`src/rtl/channel_select_ctrl_pkg.sv`:
```
// channel_select_ctrl_pkg
//   Shared constants and types for the channel-select input controller.
//   NUM_CH      : number of analog-mux channels
//   CH_W        : width of a channel address
//   sel_state_t : handshake FSM state encoding
//   cnt_width() : width needed for a counter that must hold 0..max_count
package channel_select_ctrl_pkg;

  localparam int NUM_CH = 8;
  localparam int CH_W   = $clog2(NUM_CH);

  typedef enum logic [1:0] {
    IDLE     = 2'd0,
    WAIT_ACK = 2'd1,
    COMMIT   = 2'd2
  } sel_state_t;

  function automatic int cnt_width(input int max_count);
    int w;
    w = $clog2(max_count + 1);
    return (w < 1) ? 1 : w;
  endfunction

endpackage

```
`src/rtl/channel_select_ctrl_if.sv`:
```
// channel_select_ctrl_if
//   Request/acknowledge link between the channel-select controller and the
//   ADC analog-mux controller.
//   chan_req      : request pending (controller -> mux)
//   chan_req_addr : requested channel, stable while chan_req is high
//   chan_ack      : mux has applied the requested address (mux -> controller)
//   master modport: the channel-select controller; slave: the mux controller.
interface channel_select_ctrl_if;
  import channel_select_ctrl_pkg::*;

  logic            chan_req;
  logic [CH_W-1:0] chan_req_addr;
  logic            chan_ack;

  modport master (output chan_req, output chan_req_addr, input chan_ack);
  modport slave  (input chan_req, input chan_req_addr, output chan_ack);

endinterface

```
`src/rtl/channel_select_ctrl_input_debounce.sv`:
```
// channel_select_ctrl_input_debounce
//   Conditions one raw asynchronous front-panel input: two-flop synchroniser
//   followed by a stability counter. The output follows the synchronised
//   value once it has held for DEBOUNCE_CYCLES consecutive cycles.
//   clk    : system clock
//   resetn : synchronous active-low reset (clears all state, output 0)
//   raw    : asynchronous input
//   stable : debounced, synchronous output
module channel_select_ctrl_input_debounce
  import channel_select_ctrl_pkg::*;
#(
  parameter int DEBOUNCE_CYCLES = 500000
) (
  input  logic clk,
  input  logic resetn,
  input  logic raw,
  output logic stable
);

  localparam int CNT_W = cnt_width(DEBOUNCE_CYCLES);

  logic             sync1_reg;
  logic             sync2_reg;
  logic             stable_reg;
  logic [CNT_W-1:0] cnt_reg;

  // For a single bit, "synced value differs from the accepted value" is the
  // run being timed; any bounce back to the accepted value restarts the count.
  always_ff @(posedge clk) begin
    if (!resetn) begin
      sync1_reg  <= 1'b0;
      sync2_reg  <= 1'b0;
      stable_reg <= 1'b0;
      cnt_reg    <= '0;
    end else begin
      sync1_reg <= raw;
      sync2_reg <= sync1_reg;
      if (sync2_reg == stable_reg) begin
        cnt_reg <= '0;
      end else if (cnt_reg == CNT_W'(DEBOUNCE_CYCLES - 1)) begin
        stable_reg <= sync2_reg;
        cnt_reg    <= '0;
      end else begin
        cnt_reg <= cnt_reg + CNT_W'(1);
      end
    end
  end

  assign stable = stable_reg;

endmodule

```
`src/rtl/channel_select_ctrl.sv`:
```
// channel_select_ctrl
//   Turns front-panel DIP switches and up/down buttons into a validated
//   channel address for the ADC analog-mux front end. Each new selection is
//   requested over req_if and committed to chan_addr only after chan_ack.
//   clk          : system clock
//   resetn       : synchronous active-low reset
//   sw_raw       : raw DIP switches, one-hot channel select
//   btn_up       : raw pushbutton, next channel
//   btn_dn       : raw pushbutton, previous channel
//   req_if       : chan_req / chan_req_addr out, chan_ack in
//   chan_addr    : committed channel address
//   chan_changed : one-cycle pulse when chan_addr is committed
//   sel_err      : sticky error (ack timeout or several switches set)
module channel_select_ctrl
  import channel_select_ctrl_pkg::*;
#(
  parameter int DEBOUNCE_CYCLES = 500000,
  parameter int ACK_TIMEOUT     = 65535
) (
  input  logic                        clk,
  input  logic                        resetn,
  input  logic [NUM_CH-1:0]           sw_raw,
  input  logic                        btn_up,
  input  logic                        btn_dn,
  channel_select_ctrl_if.master       req_if,
  output logic [CH_W-1:0]             chan_addr,
  output logic                        chan_changed,
  output logic                        sel_err
);

  localparam int NUM_IN = NUM_CH + 2;
  localparam int TMR_W  = cnt_width(ACK_TIMEOUT);

  // Input conditioning: switches in the low bits, then up, then down.
  logic [NUM_IN-1:0] raw_bus;
  logic [NUM_IN-1:0] db_bus;

  assign raw_bus = {btn_dn, btn_up, sw_raw};

  generate
    for (genvar gi = 0; gi < NUM_IN; gi++) begin : g_debounce
      channel_select_ctrl_input_debounce #(
        .DEBOUNCE_CYCLES (DEBOUNCE_CYCLES)
      ) u_debounce (
        .clk    (clk),
        .resetn (resetn),
        .raw    (raw_bus[gi]),
        .stable (db_bus[gi])
      );
    end
  endgenerate

  logic [NUM_CH-1:0] sw_db;
  logic              up_db;
  logic              dn_db;

  assign sw_db = db_bus[NUM_CH-1:0];
  assign up_db = db_bus[NUM_CH];
  assign dn_db = db_bus[NUM_CH+1];

  // State
  logic [NUM_CH-1:0] sw_prev_reg;
  logic              up_prev_reg;
  logic              dn_prev_reg;
  logic [CH_W-1:0]   tgt_reg, tgt_next;
  sel_state_t        state_reg, state_next;
  logic [TMR_W-1:0]  timer_reg, timer_next;
  logic              req_reg, req_next;
  logic [CH_W-1:0]   req_addr_reg, req_addr_next;
  logic [CH_W-1:0]   chan_addr_reg, chan_addr_next;
  logic              changed_reg, changed_next;
  logic              sel_err_reg, sel_err_next;

  // Switch decode
  logic [CH_W-1:0] sw_idx;
  int              sw_ones;

  always_comb begin
    sw_idx  = '0;
    sw_ones = $countones(sw_db);
    for (int i = 0; i < NUM_CH; i++) begin
      if (sw_db[i]) begin
        sw_idx = CH_W'(i);
      end
    end
  end

  // Timeout expiry; an ack in the same cycle takes precedence.
  logic abort;
  assign abort = (state_reg == WAIT_ACK) && !req_if.chan_ack &&
                 (timer_reg == TMR_W'(ACK_TIMEOUT - 1));

  // Target select. An abort rolls the target back to the committed address;
  // a switch change or button edge arriving that same cycle applies on top.
  logic [CH_W-1:0] tgt_base;
  logic            sw_changed;
  logic            up_edge;
  logic            dn_edge;
  logic            multi_err;

  always_comb begin
    tgt_base   = abort ? chan_addr_reg : tgt_reg;
    tgt_next   = tgt_base;
    multi_err  = 1'b0;
    sw_changed = (sw_db != sw_prev_reg);
    up_edge    = up_db && !up_prev_reg;
    dn_edge    = dn_db && !dn_prev_reg;
    if (sw_changed) begin
      if (sw_ones == 1) begin
        tgt_next = sw_idx;
      end else if (sw_ones > 1) begin
        multi_err = 1'b1;
      end
    end else if (up_edge && !dn_edge) begin
      tgt_next = (tgt_base == CH_W'(NUM_CH - 1)) ? '0 : tgt_base + CH_W'(1);
    end else if (dn_edge && !up_edge) begin
      tgt_next = (tgt_base == '0) ? CH_W'(NUM_CH - 1) : tgt_base - CH_W'(1);
    end
  end

  // Handshake FSM
  always_comb begin
    state_next     = state_reg;
    timer_next     = timer_reg;
    req_next       = req_reg;
    req_addr_next  = req_addr_reg;
    chan_addr_next = chan_addr_reg;
    changed_next   = 1'b0;
    sel_err_next   = sel_err_reg | multi_err;
    case (state_reg)
      IDLE: begin
        if (tgt_reg != chan_addr_reg) begin
          req_addr_next = tgt_reg;
          req_next      = 1'b1;
          timer_next    = '0;
          state_next    = WAIT_ACK;
        end
      end
      WAIT_ACK: begin
        if (req_if.chan_ack) begin
          req_next   = 1'b0;
          state_next = COMMIT;
        end else if (abort) begin
          req_next     = 1'b0;
          sel_err_next = 1'b1;
          state_next   = IDLE;
        end else begin
          timer_next = timer_reg + TMR_W'(1);
        end
      end
      COMMIT: begin
        chan_addr_next = req_addr_reg;
        changed_next   = 1'b1;
        state_next     = IDLE;
      end
      default: begin
        state_next = IDLE;
      end
    endcase
  end

  always_ff @(posedge clk) begin
    if (!resetn) begin
      sw_prev_reg   <= '0;
      up_prev_reg   <= 1'b0;
      dn_prev_reg   <= 1'b0;
      tgt_reg       <= '0;
      state_reg     <= IDLE;
      timer_reg     <= '0;
      req_reg       <= 1'b0;
      req_addr_reg  <= '0;
      chan_addr_reg <= '0;
      changed_reg   <= 1'b0;
      sel_err_reg   <= 1'b0;
    end else begin
      sw_prev_reg   <= sw_db;
      up_prev_reg   <= up_db;
      dn_prev_reg   <= dn_db;
      tgt_reg       <= tgt_next;
      state_reg     <= state_next;
      timer_reg     <= timer_next;
      req_reg       <= req_next;
      req_addr_reg  <= req_addr_next;
      chan_addr_reg <= chan_addr_next;
      changed_reg   <= changed_next;
      sel_err_reg   <= sel_err_next;
    end
  end

  assign req_if.chan_req      = req_reg;
  assign req_if.chan_req_addr = req_addr_reg;
  assign chan_addr            = chan_addr_reg;
  assign chan_changed         = changed_reg;
  assign sel_err              = sel_err_reg;

endmodule

```
`src/flat_wrapper.sv`:
```
// flat-port wrapper written by rule: the top's interface ports become plain ports
module channel_select_ctrl_flat import channel_select_ctrl_pkg::*;
#(
  parameter int DEBOUNCE_CYCLES = 500000,
  parameter int ACK_TIMEOUT     = 65535
)
  (clk, resetn, sw_raw, btn_up, btn_dn, chan_addr, chan_changed, sel_err, req_if_chan_req, req_if_chan_req_addr, req_if_chan_ack);
  channel_select_ctrl_if req_if_i ();
  input  logic clk;
  input  logic resetn;
  input  logic [NUM_CH-1:0] sw_raw;
  input  logic btn_up;
  input  logic btn_dn;
  output logic [CH_W-1:0] chan_addr;
  output logic chan_changed;
  output logic sel_err;
  output wire logic [$bits(req_if_i.chan_req)-1:0] req_if_chan_req;
  output wire logic [$bits(req_if_i.chan_req_addr)-1:0] req_if_chan_req_addr;
  input wire logic [$bits(req_if_i.chan_ack)-1:0] req_if_chan_ack;
  assign req_if_chan_req = req_if_i.chan_req;
  assign req_if_chan_req_addr = req_if_i.chan_req_addr;
  assign req_if_i.chan_ack = req_if_chan_ack;
  channel_select_ctrl #(.DEBOUNCE_CYCLES(DEBOUNCE_CYCLES), .ACK_TIMEOUT(ACK_TIMEOUT)) u_core (.clk(clk), .resetn(resetn), .sw_raw(sw_raw), .btn_up(btn_up), .btn_dn(btn_dn), .req_if(req_if_i), .chan_addr(chan_addr), .chan_changed(chan_changed), .sel_err(sel_err));
endmodule
```
`config.mk`:
```
export PLATFORM = asap7
export DESIGN_NAME = channel_select_ctrl_flat
export DESIGN_NICKNAME = d
export VERILOG_FILES = /design/src/rtl/channel_select_ctrl_pkg.sv /design/src/rtl/channel_select_ctrl_if.sv /design/src/rtl/channel_select_ctrl_input_debounce.sv /design/src/rtl/channel_select_ctrl.sv /design/src/flat_wrapper.sv
export SDC_FILE = /design/constraint.sdc
export NUM_CORES = 1
export LEC_CHECK = 0
export BUFFER_PORTS_ARGS = -buffer_cell BUFx2_ASAP7_75t_R
export CORE_UTILIZATION = 35
export CORNER = TC
export DETAILED_ROUTE_END_ITERATION = 10
export GPL_ROUTABILITY_DRIVEN = 1
export GPL_TIMING_DRIVEN = 0
export SYNTH_ARGS = -nofsm -noshare
export SYNTH_HDL_FRONTEND = slang
export SYNTH_SLANG_ARGS = --single-unit
```
`constraint.sdc`:
```
# times in ps, capacitances in fF
create_clock -name clk -period 370 [get_ports clk]
set_input_delay 37 -clock clk [delete_from_list [all_inputs] [get_ports clk]]
set_output_delay 37 -clock clk [all_outputs]
set_load 5 [all_outputs]
```
==> results.sh, run 1 <==
export IMPL_cts_sinks=260
export IMPL_worstPathArrival_ps=439
export IMPL_tightest_slew_ps=68.7
export IMPL_rsz0062_at_grt="yes"
export IMPL_cp_required_ps=443
export IMPL_cap_violations=0
export IMPL_power_density_nw_per_um2=8420
export IMPL_clock_latency_ps=88
export IMPL_slew_viol_final=0
export IMPL_synth_cell_types=33
export IMPL_placed_cell_area_um2=168
export IMPL_cts_buffers=16
export IMPL_timing_hold_ws_ps=3.02
export IMPL_io_pins=22
export IMPL_start_kind="register"
export IMPL_drive_gt1_share_pct=31.5
export IMPL_drcViolationCount=0
export IMPL_status="finished, final reports clean"
export IMPL_fin_crit_sh_pct=99.0
export IMPL_synth_top_area_share_pct=47.0
export IMPL_num_vias=9792
export IMPL_die_h_um=23.5
export IMPL_wl_m3_um=1180
export IMPL_p_total_mw=1.52
export IMPL_grt_max_degree=26
export IMPL_worstPathCellList="OR5x1 -> BUFx3 -> OR4x1 -> OR4x1 -> OR3x1 -> OR3x1 -> XOR2x2 -> AND2x4"
export IMPL_wl_m4_um=102
export IMPL_ys_ff_latch=260
export IMPL_die_area_um2=551
export IMPL_track_usage_pct=5.20
export IMPL_cts_buffer_depth=3
export IMPL_critPathBufInv=1
export IMPL_cts_tree="done"
export IMPL_hold_viol_final=0
export IMPL_root_buffer="BUFx8"
export IMPL_report_final_setup_viol=0
export IMPL_dr_first_iter_drc_count=242
export IMPL_vias_per_cell=6.78
export IMPL_area_growth_synth_to_final_pct=12.0
export IMPL_wirelength_um=2420
export IMPL_syn_avg_cell_area_um2=0.139
export IMPL_place_congestion=0.521
export IMPL_ys_warn_count=1
export IMPL_antenna_cells=0
export IMPL_leakage_nw=178
export IMPL_path_delay_family="simple AND/OR/NAND/NOR gates"
export IMPL_worst_path_max_delay_cell="DFFHQNx1"
export IMPL_m2_length_um=1070
export IMPL_dpl_hpwl_um=1640
export IMPL_io_buffers=20
export IMPL_initial_core_util_pct=35.3
export IMPL_clk_pin_slew_ps=19
export IMPL_detail_route_first_pass_iterations=3
export IMPL_synth_area_leader_cell="DFFHQNx1"
export IMPL_syn_cell_area_um2=161
export IMPL_grt_ovfl_total=0
export IMPL_htreeDepth=1
export IMPL_largest_reg_flops=190
export IMPL_synth_area_top_cells="DFFHQNx1 (47%), AND3x1 (9.4%), NAND2x1 (6.5%)"
export IMPL_maxSlewHeadroom_pct=78.5
export IMPL_die_w_um=23.5
export IMPL_slowest_delay_ps=58
export IMPL_endpoint_kind="register"
export IMPL_yosysSeqAreaShare_pct=47.0
export IMPL_rows=79
export IMPL_ir_worst_vdd_uv=4340
export IMPL_worstPathMaxFanout=7
export IMPL_fmax_mhz=2730
export IMPL_grt_pass1_vias=9304
export IMPL_post_route_min_period_ps=366
export IMPL_drt_antenna_violating_nets=0
export IMPL_stdcell_area_um2=181
export IMPL_synth_nets=1173
export IMPL_core_um2=457
export IMPL_hold_path_class="input port to register"
export IMPL_grt_pass1_wl_um=4060
export IMPL_path_class="register to register"
export IMPL_clock_skew_ps=9.70
export IMPL_highest_layer="M5"
export IMPL_synthCells=1160
export IMPL_wl_per_cell_um=1.67
export IMPL_nNetsFinal=1289
## what timing repair did
| action | in CTS | in global routing |
|---|---|---|
| resized for setup | 0 | 1 |
| cloned | 0 | 0 |
| endpoints found under the hold margin | 11 | 0 |
| pin swaps | 14 | 11 |
| hold buffers | 24 | 0 |
| setup buffers | 27 | 27 |
| setup endpoints to repair | 16 | 10 |
## worst reg2reg max path, delay by kind of cell (launching register included)
kind / cells / stage delay, ps
simple gates: 6 / 236
xor+xnor: 1 / 37
buf+inv: 1 / 26
flops: 1 / 58
## per-stage QoR
| stage | TNS [ps] | setup WS, ps | utilization (%) | std cells |
|---|---|---|---|---|
| after detailed placement | -178 | -26.7 | 36.6 | 1338 |
| after global routing | -4.31 | -4.31 | 39.5 | 1444 |
| after CTS | -5.83 | -5.83 | 39.0 | 1417 |
| final | 0 | 3.81 | 39.5 | 1444 |
| after floorplan | -23.9 | -9.81 | - | 1160 |
| after global placement | -152 | -26.5 | 36.6 | 1338 |
## final timing paths
kind,startpoint,end,slack (ps),depth (start not counted)
hold reg to reg,u_core.g_debounce[6].u_debounce.sync1_reg,u_core.g_debounce[6].u_debounce.sync2_reg,43,1
setup / recovery,u_core.g_debounce[0].u_debounce.cnt_reg[3],u_core.g_debounce[0].u_debounce.cnt_reg[18],4,8
setup reg to reg,u_core.g_debounce[0].u_debounce.cnt_reg[3],u_core.g_debounce[0].u_debounce.cnt_reg[18],4,8
hold / removal,btn_up,u_core.g_debounce[8].u_debounce.sync1_reg,3,4
## cell type report
class	instances	area, um^2
flip-flops and latches	260	75.8
fillers	2119	276
inverters	73	3.19
clock buffers	23	5.99
repair buffers	98	7.93
plain buffers	41	3.05
clock inverters	5	0.787
multi-input cells	786	79.5
well taps	158	4.61
## report_power, final
group	internal (mW)	total [mW]	switching, mW
registers	0.836	0.838	0.00234
logic	0.0147	0.0305	0.0157
clock network	0.349	0.654	0.305
total	1.20	1.52	0.323
## cells by family after synthesis
group           count (synthesis)  share of synthesized area, %
compound gates                 96                          6.93
fa+ha+maj                       2                         0.163
simple gates                  609                          34.2
flops                         260                          47.0
xor+xnor                       79                          7.86
buf+inv                       114                          3.84
## synth_stat cells
cell / n
AO21x1: 10
DFFHQNx1: 260
AND2x4: 1
BUFx2: 40
AO22x1: 2
OR4x2: 1
OR3x1: 73
AND3x2: 1
NOR2x1: 18
BUFx3: 1
AND4x1: 28
AND3x1: 174
AO211x2: 1
AOI21x1: 2
OR4x1: 39
XOR2x2: 60
NAND3x1: 1
INVx1: 73
AND5x1: 4
NOR3x1: 2
OA22x2: 1
OR5x1: 21
XNOR2x2: 17
OAI21x1: 51
AO221x1: 2
OR2x2: 56
OA211x2: 23
AND2x2: 70
MAJx2: 2
NAND2x1: 120
OA21x2: 3
XNOR2x1: 2
OA31x2: 1
## cell usage in the layout (no fill, tap or decap), types with 2 or more instances in the layout
| cell | instances |
|---|---|
| DFFHQNx1 | 260 |
| AND3x1 | 174 |
| NAND2x1 | 120 |
| BUFx2 | 84 |
| INVx1 | 73 |
| OR3x1 | 72 |
| AND2x2 | 70 |
| XOR2x2 | 60 |
| BUFx3 | 58 |
| OR2x2 | 56 |
| OAI21x1 | 51 |
| OR4x1 | 39 |
| AND4x1 | 28 |
| OA211x2 | 23 |
| OR5x1 | 21 |
| NOR2x1 | 18 |
| XNOR2x2 | 17 |
| BUFx16f | 14 |
| AO21x1 | 10 |
| AND5x1 | 4 |
| OA21x2 | 3 |
| BUFx8 | 3 |
| AOI21x1 | 2 |
| XNOR2x1 | 2 |
| NOR3x1 | 2 |
| MAJx2 | 2 |
| AO22x1 | 2 |
| AO221x1 | 2 |
| INVx3 | 2 |
| INVx5 | 2 |
## metal layers
metal  global-route usage (%)  vias to the layer above
M6                          0                        0
M2                       12.6                     5347
M1                          -                     4195
M4                      0.934                       36
M3                       10.6                      214
M5                       1.08                        0
M7                          0                        -
Note: power is estimated with default switching activity, not from simulation.
==> run 2, diff against run 1 <==
CORE_ASPECT_RATIO = 2   (was not set)
==> results.sh, run 2 (same netlist as run 1, synthesis figures left out) <==
export IMPL_combinationalPowerShare_pct=2.2
export IMPL_rows=112
export IMPL_detail_route_first_pass_iterations=3
export IMPL_endpoint_kind="register"
export IMPL_p_seq_share_pct=58.1
export IMPL_switchingPower_mw=0.306
export IMPL_path_class="register to register"
export IMPL_io_buffers=20
export IMPL_critPathBufInv=0
export IMPL_wirelength_um=2530
export IMPL_cts_buffer_depth=3
export IMPL_dpl_hpwl_um=1740
export IMPL_power_density_nw_per_um2=7910
export IMPL_multi_input_area_um2=79.5
export IMPL_layout_commonest_cell="DFFHQNx1"
export IMPL_report_final_setup_viol=0
export IMPL_clock_skew_ps=8.89
export IMPL_cell_internal_pwr_mw=1.14
export IMPL_seqCellArea_um2=75.8
export IMPL_nFillCells=2026
export IMPL_worstPathCellList="OR5x1 -> OR3x1 -> OR4x2 -> OR3x1 -> OR3x1 -> XOR2x2 -> AND2x2"
export IMPL_hold_viol_final=0
export IMPL_wl_per_cell_um=1.67
export IMPL_p_total_mw=1.44
export IMPL_placed_cell_area_um2=170
export IMPL_num_vias=9987
export IMPL_drive_gt1_share_pct=31.8
export IMPL_hold_path_class="input port to register"
export IMPL_htreeDepth=1
export IMPL_cts_buffers=15
export IMPL_die_w_um=17.2
export IMPL_start_kind="register"
export IMPL_layout_common_cells="DFFHQNx1 (260), AND3x1 (174), NAND2x1 (120), BUFx2 (89), INVx1 (73)"
export IMPL_cts_sinks=260
export IMPL_cts_resized=0
export IMPL_path_delay_family="simple AND/OR/NAND/NOR gates"
export IMPL_timing_hold_ws_ps=8.28
export IMPL_largest_reg_flops=190
export IMPL_clock_latency_ps=86
export IMPL_drt_antenna_violating_nets=0
export IMPL_slew_viol_final=0
export IMPL_initial_core_util_pct=35.3
export IMPL_die_h_um=32.4
export IMPL_place_congestion=0.527
export IMPL_core_um2=457
export IMPL_vias_per_cell=6.59
export IMPL_grt_pass1_vias=9542
export IMPL_final_core_utilization_pct=39.9
export IMPL_fmax_mhz=2760
export IMPL_grt_pass1_wl_um=4200
export IMPL_post_route_min_period_ps=363
export IMPL_drcViolationCount=0
export IMPL_wl_m4_um=114
export IMPL_fin_crit_sh_pct=98.1
export IMPL_clk_pin_slew_ps=17
export IMPL_cts_tree="done"
export IMPL_root_buffer="BUFx8"
export IMPL_track_usage_pct=5.38
export IMPL_wl_m3_um=1290
export IMPL_antenna_cells=0
export IMPL_nNetsFinal=1297
export IMPL_cp_required_ps=441
export IMPL_m2_length_um=1090
export IMPL_worstPathArrival_ps=434
export IMPL_stdcell_area_um2=182
export IMPL_worstPathMaxFanout=5
export IMPL_cap_violations=0
export IMPL_dr_first_iter_drc_count=221
export IMPL_io_pins=22
export IMPL_maxSlewHeadroom_pct=78.9
export IMPL_leakage_nw=177
export IMPL_grt_max_degree=25
export IMPL_slowest_delay_ps=60
export IMPL_rsz0062_at_grt="no"
export IMPL_area_growth_synth_to_final_pct=12.9
export IMPL_switching_share_pct=21.2
export IMPL_status="finished, final reports clean"
export IMPL_grt_ovfl_total=0
export IMPL_tightest_slew_ps=67.4
export IMPL_ir_worst_vdd_uv=6020
export IMPL_worst_path_max_delay_cell="DFFHQNx1"
export IMPL_cpMostUsedCell="OR3x1"
export IMPL_pwr_share_clk_pct=39.7
export IMPL_die_area_um2=556
-- run 2: cell count changes in the layout (fill, tap and decap cells not counted), moves of 2 or more --
cell / previous run / this run
BUFx2: 84 / 89
BUFx4f: 1 / 5
BUFx16f: 14 / 12
BUFx3: 58 / 60
INVx5: 2 / 0
-- run 2: power groups by stage --
| stage | Clock (mW) | Sequential [mW] | Combinational, mW |
|---|---|---|---|
| floorplan | 0 | 0.868 | 0.0184 |
| global placement | 0 | 0.868 | 0.0241 |
| detailed placement | 0 | 0.868 | 0.0242 |
| CTS | 0.585 | 0.840 | 0.0301 |
| global route | 0.607 | 0.835 | 0.0334 |
| finish | 0.573 | 0.838 | 0.0315 |
-- run 2: metrics by stage --
step | setup TNS, ps | setup WS [ps] | instances
3_5_place_dp | -179 | -26.6 | 1404
6_report | 0 | 7.04 | 1516
3_3_place_gp | -129 | -23.4 | 1404
5_1_grt | 0 | 0.199 | 1516
2_1_floorplan | -23.9 | -9.81 | 1160
4_1_cts | -8.15 | -8.15 | 1480
-- run 2: final timing paths --
check	start	endpoint	slack, ps	depth (start not counted)
setup / recovery	u_core.g_debounce[5].u_debounce.cnt_reg[2]	u_core.g_debounce[5].u_debounce.cnt_reg[17]	7	7
hold reg to reg	u_core.g_debounce[2].u_debounce.sync1_reg	u_core.g_debounce[2].u_debounce.sync2_reg	44	1
setup reg to reg	u_core.g_debounce[5].u_debounce.cnt_reg[2]	u_core.g_debounce[5].u_debounce.cnt_reg[17]	7	7
hold / removal	sw_raw[0]	u_core.g_debounce[0].u_debounce.sync1_reg	8	4
-- run 2: layout make-up --
class	instances	share of cell area, %
Buffer	41	1.66
Clock buffer	21	2.76
Clock inverter	4	0.352
Inverter	73	1.75
Multi-Input combinational cell	786	43.6
Sequential cell	260	41.6
Tap cell	224	3.58
Timing Repair Buffer	107	4.73
-- run 2: what timing repair did --
action                                 4_1_cts  5_1_grt
pin swaps                                   11        8
hold buffers                                24        6
setup endpoints to repair                   17       11
setup buffers                               27       30
endpoints found under the hold margin       11        6
-- run 2: worst min-delay path, stage by stage --
cell	delay, ps
BUFx2	15
BUFx2	18
BUFx2	18
AND2x2	18
-- run 2: per-layer routing --
layer,track usage (%),up-vias,share of wire (%)
M2,12.6,5529,43
M1,-,4209,-
M6,0,0,0
M5,1.00,0,1.4
M4,0.988,26,4.5
M7,0,-,0
M3,11.5,223,51
==> run 3, diff against run 2 <==
CTS_BUF_LIST = BUFx8_ASAP7_75t_R   (was not set)
SYNTH_HIERARCHICAL = 1   (was not set)
SYNTH_MINIMUM_KEEP_SIZE = 0   (was not set)
==> results.sh, run 3 <==
export IMPL_status="finished, final reports clean"
export IMPL_switchingPower_mw=0.308
export IMPL_core_um2=494
export IMPL_synth_most_common_cell="DFFHQNx1"
export IMPL_wirelength_um=2860
export IMPL_worstPathArrival_ps=444
export IMPL_p_total_mw=1.50
export IMPL_tightest_slew_ps=172
export IMPL_io_pins=22
export IMPL_syn_cell_area_um2=175
export IMPL_ir_worst_vdd_uv=3420
export IMPL_synthCells=1230
export IMPL_ys_ff_latch=260
export IMPL_synth_nets=1244
export IMPL_num_vias=10800
export IMPL_hold_viol_final=0
export IMPL_slew_viol_final=0
export IMPL_final_core_utilization_pct=39.1
export IMPL_hold_start="sw_raw[5]"
export IMPL_yosysSeqAreaShare_pct=43.3
export IMPL_fmax_mhz=2740
export IMPL_cap_violations=0
export IMPL_drive_gt1_share_pct=35.6
export IMPL_die_h_um=33.6
export IMPL_pwr_share_clk_pct=41.9
export IMPL_clock_skew_ps=6.78
export IMPL_place_ws_ps=-36.1
export IMPL_cell_internal_pwr_mw=1.19
export IMPL_fin_crit_sh_pct=98.8
export IMPL_drt_antenna_violating_nets=0
export IMPL_m2_length_um=1050
export IMPL_layout_common_cells="DFFHQNx1 (260), OAI21x1 (104), AND2x2 (96), AND3x1 (87), OA211x2 (87)"
export IMPL_rows=116
export IMPL_clk_pin_slew_ps=16
export IMPL_rsz0062_at_grt="yes"
export IMPL_io_buffers=21
export IMPL_grt_ovfl_total=0
export IMPL_layout_commonest_cell="DFFHQNx1"
export IMPL_cts_tree="done"
export IMPL_dpl_hpwl_um=2010
export IMPL_detail_route_first_pass_iterations=4
export IMPL_wl_m4_um=110
export IMPL_r2r_cells=10
export IMPL_die_w_um=17.8
export IMPL_antenna_cells=0
export IMPL_r2r_end="u_core/tgt_reg[2]"
export IMPL_min_path_cells=4
export IMPL_cts_sinks=260
export IMPL_leakage_nw=189
export IMPL_combinationalPowerShare_pct=1.9
export IMPL_timing_hold_ws_ps=5.63
export IMPL_ys_async_sr_fraction_pct=0
export IMPL_synth_area_leader_cell="DFFHQNx1"
export IMPL_rrSetupSlack_ps=5
export IMPL_initial_core_util_pct=35.5
export IMPL_switching_share_pct=20.6
export IMPL_nNetsFinal=1331
export IMPL_dr_first_iter_drc_count=304
export IMPL_report_final_setup_viol=0
export IMPL_cp_required_ps=449
export IMPL_wl_per_cell_um=1.82
export IMPL_worstHoldEndpoint="u_core/g_debounce[5].u_debounce/sync1_reg"
export IMPL_clock_latency_ps=85
export IMPL_hold_path_class="input port to register"
export IMPL_p_seq_share_pct=56.2
export IMPL_htreeDepth=1
export IMPL_track_usage_pct=5.63
export IMPL_worstPathMaxFanout=4
export IMPL_synth_main_ff_cell="DFFHQNx1"
export IMPL_grt_max_degree=48
export IMPL_fin_ws_ps=4.54
export IMPL_ys_warn_count=43
export IMPL_path_class="register to register"
export IMPL_synthTopCellsByCount="DFFHQNx1 (260), OAI21x1 (104), AND2x2 (96)"
export IMPL_cts_buffers=29
export IMPL_reg2reg_from="u_core/g_debounce[3].u_debounce/stable"
export IMPL_largest_reg_flops=190
export IMPL_root_buffer="BUFx8"
export IMPL_synth_top_area_share_pct=43.3
export IMPL_cts_resized=0
export IMPL_wl_m3_um=1640
export IMPL_die_area_um2=599
export IMPL_synth_cell_types=37
export IMPL_fin_setup_tns_ps=0
export IMPL_grt_pass1_vias=10800
export IMPL_start_kind="register"
export IMPL_grt_pass1_wl_um=4770
export IMPL_vias_per_cell=6.88
export IMPL_endpoint_kind="register"
export IMPL_place_congestion=0.533
export IMPL_cts_buffer_depth=3
export IMPL_area_growth_synth_to_final_pct=10.4
export IMPL_maxSlewHeadroom_pct=46.1
export IMPL_post_route_min_period_ps=365
export IMPL_synth_area_top_cells="DFFHQNx1 (43%), OAI21x1 (6.9%), OA211x2 (5.8%)"
export IMPL_syn_avg_cell_area_um2=0.142
export IMPL_power_density_nw_per_um2=7740
export IMPL_drcViolationCount=0
[run 3: changes by cell type in the layout (fill, tap and decap cells not counted), moves of 33 or more]
cell / delta
AND3x1: -87
BUFx3: -42
BUFx8: +33
NAND2x1: -38
OA211x2: +64
OAI21x1: +53
[run 3: worst max path at each step]
| stage | start | to | slack, ps | cells after the start |
|---|---|---|---|---|
| after floorplan | u_core/g_debounce[3].u_debounce/stable | u_core/tgt_reg[2] | -14 | 9 |
| after global placement | u_core/g_debounce[3].u_debounce/stable | u_core/tgt_reg[2] | -36 | 9 |
| after detailed placement | u_core/g_debounce[3].u_debounce/stable | u_core/tgt_reg[2] | -36 | 9 |
| after CTS | u_core/g_debounce[3].u_debounce/stable | u_core/tgt_reg[2] | 0.8 | 10 |
| after global routing | u_core/g_debounce[3].u_debounce/stable | u_core/tgt_reg[2] | -4 | 10 |
| final | u_core/g_debounce[3].u_debounce/stable | u_core/tgt_reg[2] | 5 | 10 |
[run 3: through the flow]
step,std cells,area (um^2)
6_report,1566,193
5_1_grt,1566,193
3_3_place_gp,1483,183
2_1_floorplan,1230,175
4_1_cts,1559,193
3_5_place_dp,1483,183
[run 3: cell families after synthesis]
| family | share of synthesized area (%) |
|---|---|
| compound gates | 15.8 |
| simple gates | 29.5 |
| fa+ha+maj | 0.266 |
| flops | 43.3 |
| buf+inv | 5.29 |
| xor+xnor | 5.78 |
[run 3: per-layer routing]
| metal | share of wire [%] | vias to the layer above | global-route usage (%) |
|---|---|---|---|
| M1 | - | 4560 | - |
| M2 | 37 | 5934 | 10.9 |
| M3 | 57 | 240 | 13.6 |
| M4 | 3.9 | 41 | 1.02 |
| M5 | 1.9 | 0 | 1.23 |
| M6 | 0 | 0 | 0 |
| M7 | 0 | - | 0 |
[run 3: power groups by stage]
stage	combinational (mW)	clock, mW	sequential (mW)
floorplan	0.0170	0	0.868
global placement	0.0241	0	0.868
detailed placement	0.0241	0	0.868
CTS	0.0280	0.643	0.841
global route	0.0303	0.667	0.839
finish	0.0283	0.628	0.841
[run 3: what timing repair did]
| item | in CTS | in global routing |
|---|---|---|
| setup endpoints to repair | 3 | 1 |
| hold buffers | 22 | 5 |
| cloned | 0 | 0 |
| setup buffers | 6 | 2 |
| pin swaps | 1 | 1 |
| endpoints found under the hold margin | 11 | 5 |
[run 3: final cells by class]
cell class / count / area [um^2]
Clock buffer: 36 / 6.30
Multi-Input combinational cell: 848 / 90.0
Clock inverter: 12 / 0.875
Sequential cell: 260 / 75.8
Buffer: 46 / 5.93
Fill cell: 2359 / 301
Tap cell: 232 / 6.77
Inverter: 76 / 3.37
Timing Repair Buffer: 56 / 4.20
[run 3: critical path: stages, from the launching register on]
cell and delay [ps]:
DFFHQNx1 57, INVx2 18, FAx1 39, BUFx3 25
XNOR2x2 35, XNOR2x2 32, XNOR2x2 36, OA21x2 29
OR3x1 29, OA211x2 35, AO21x2 25
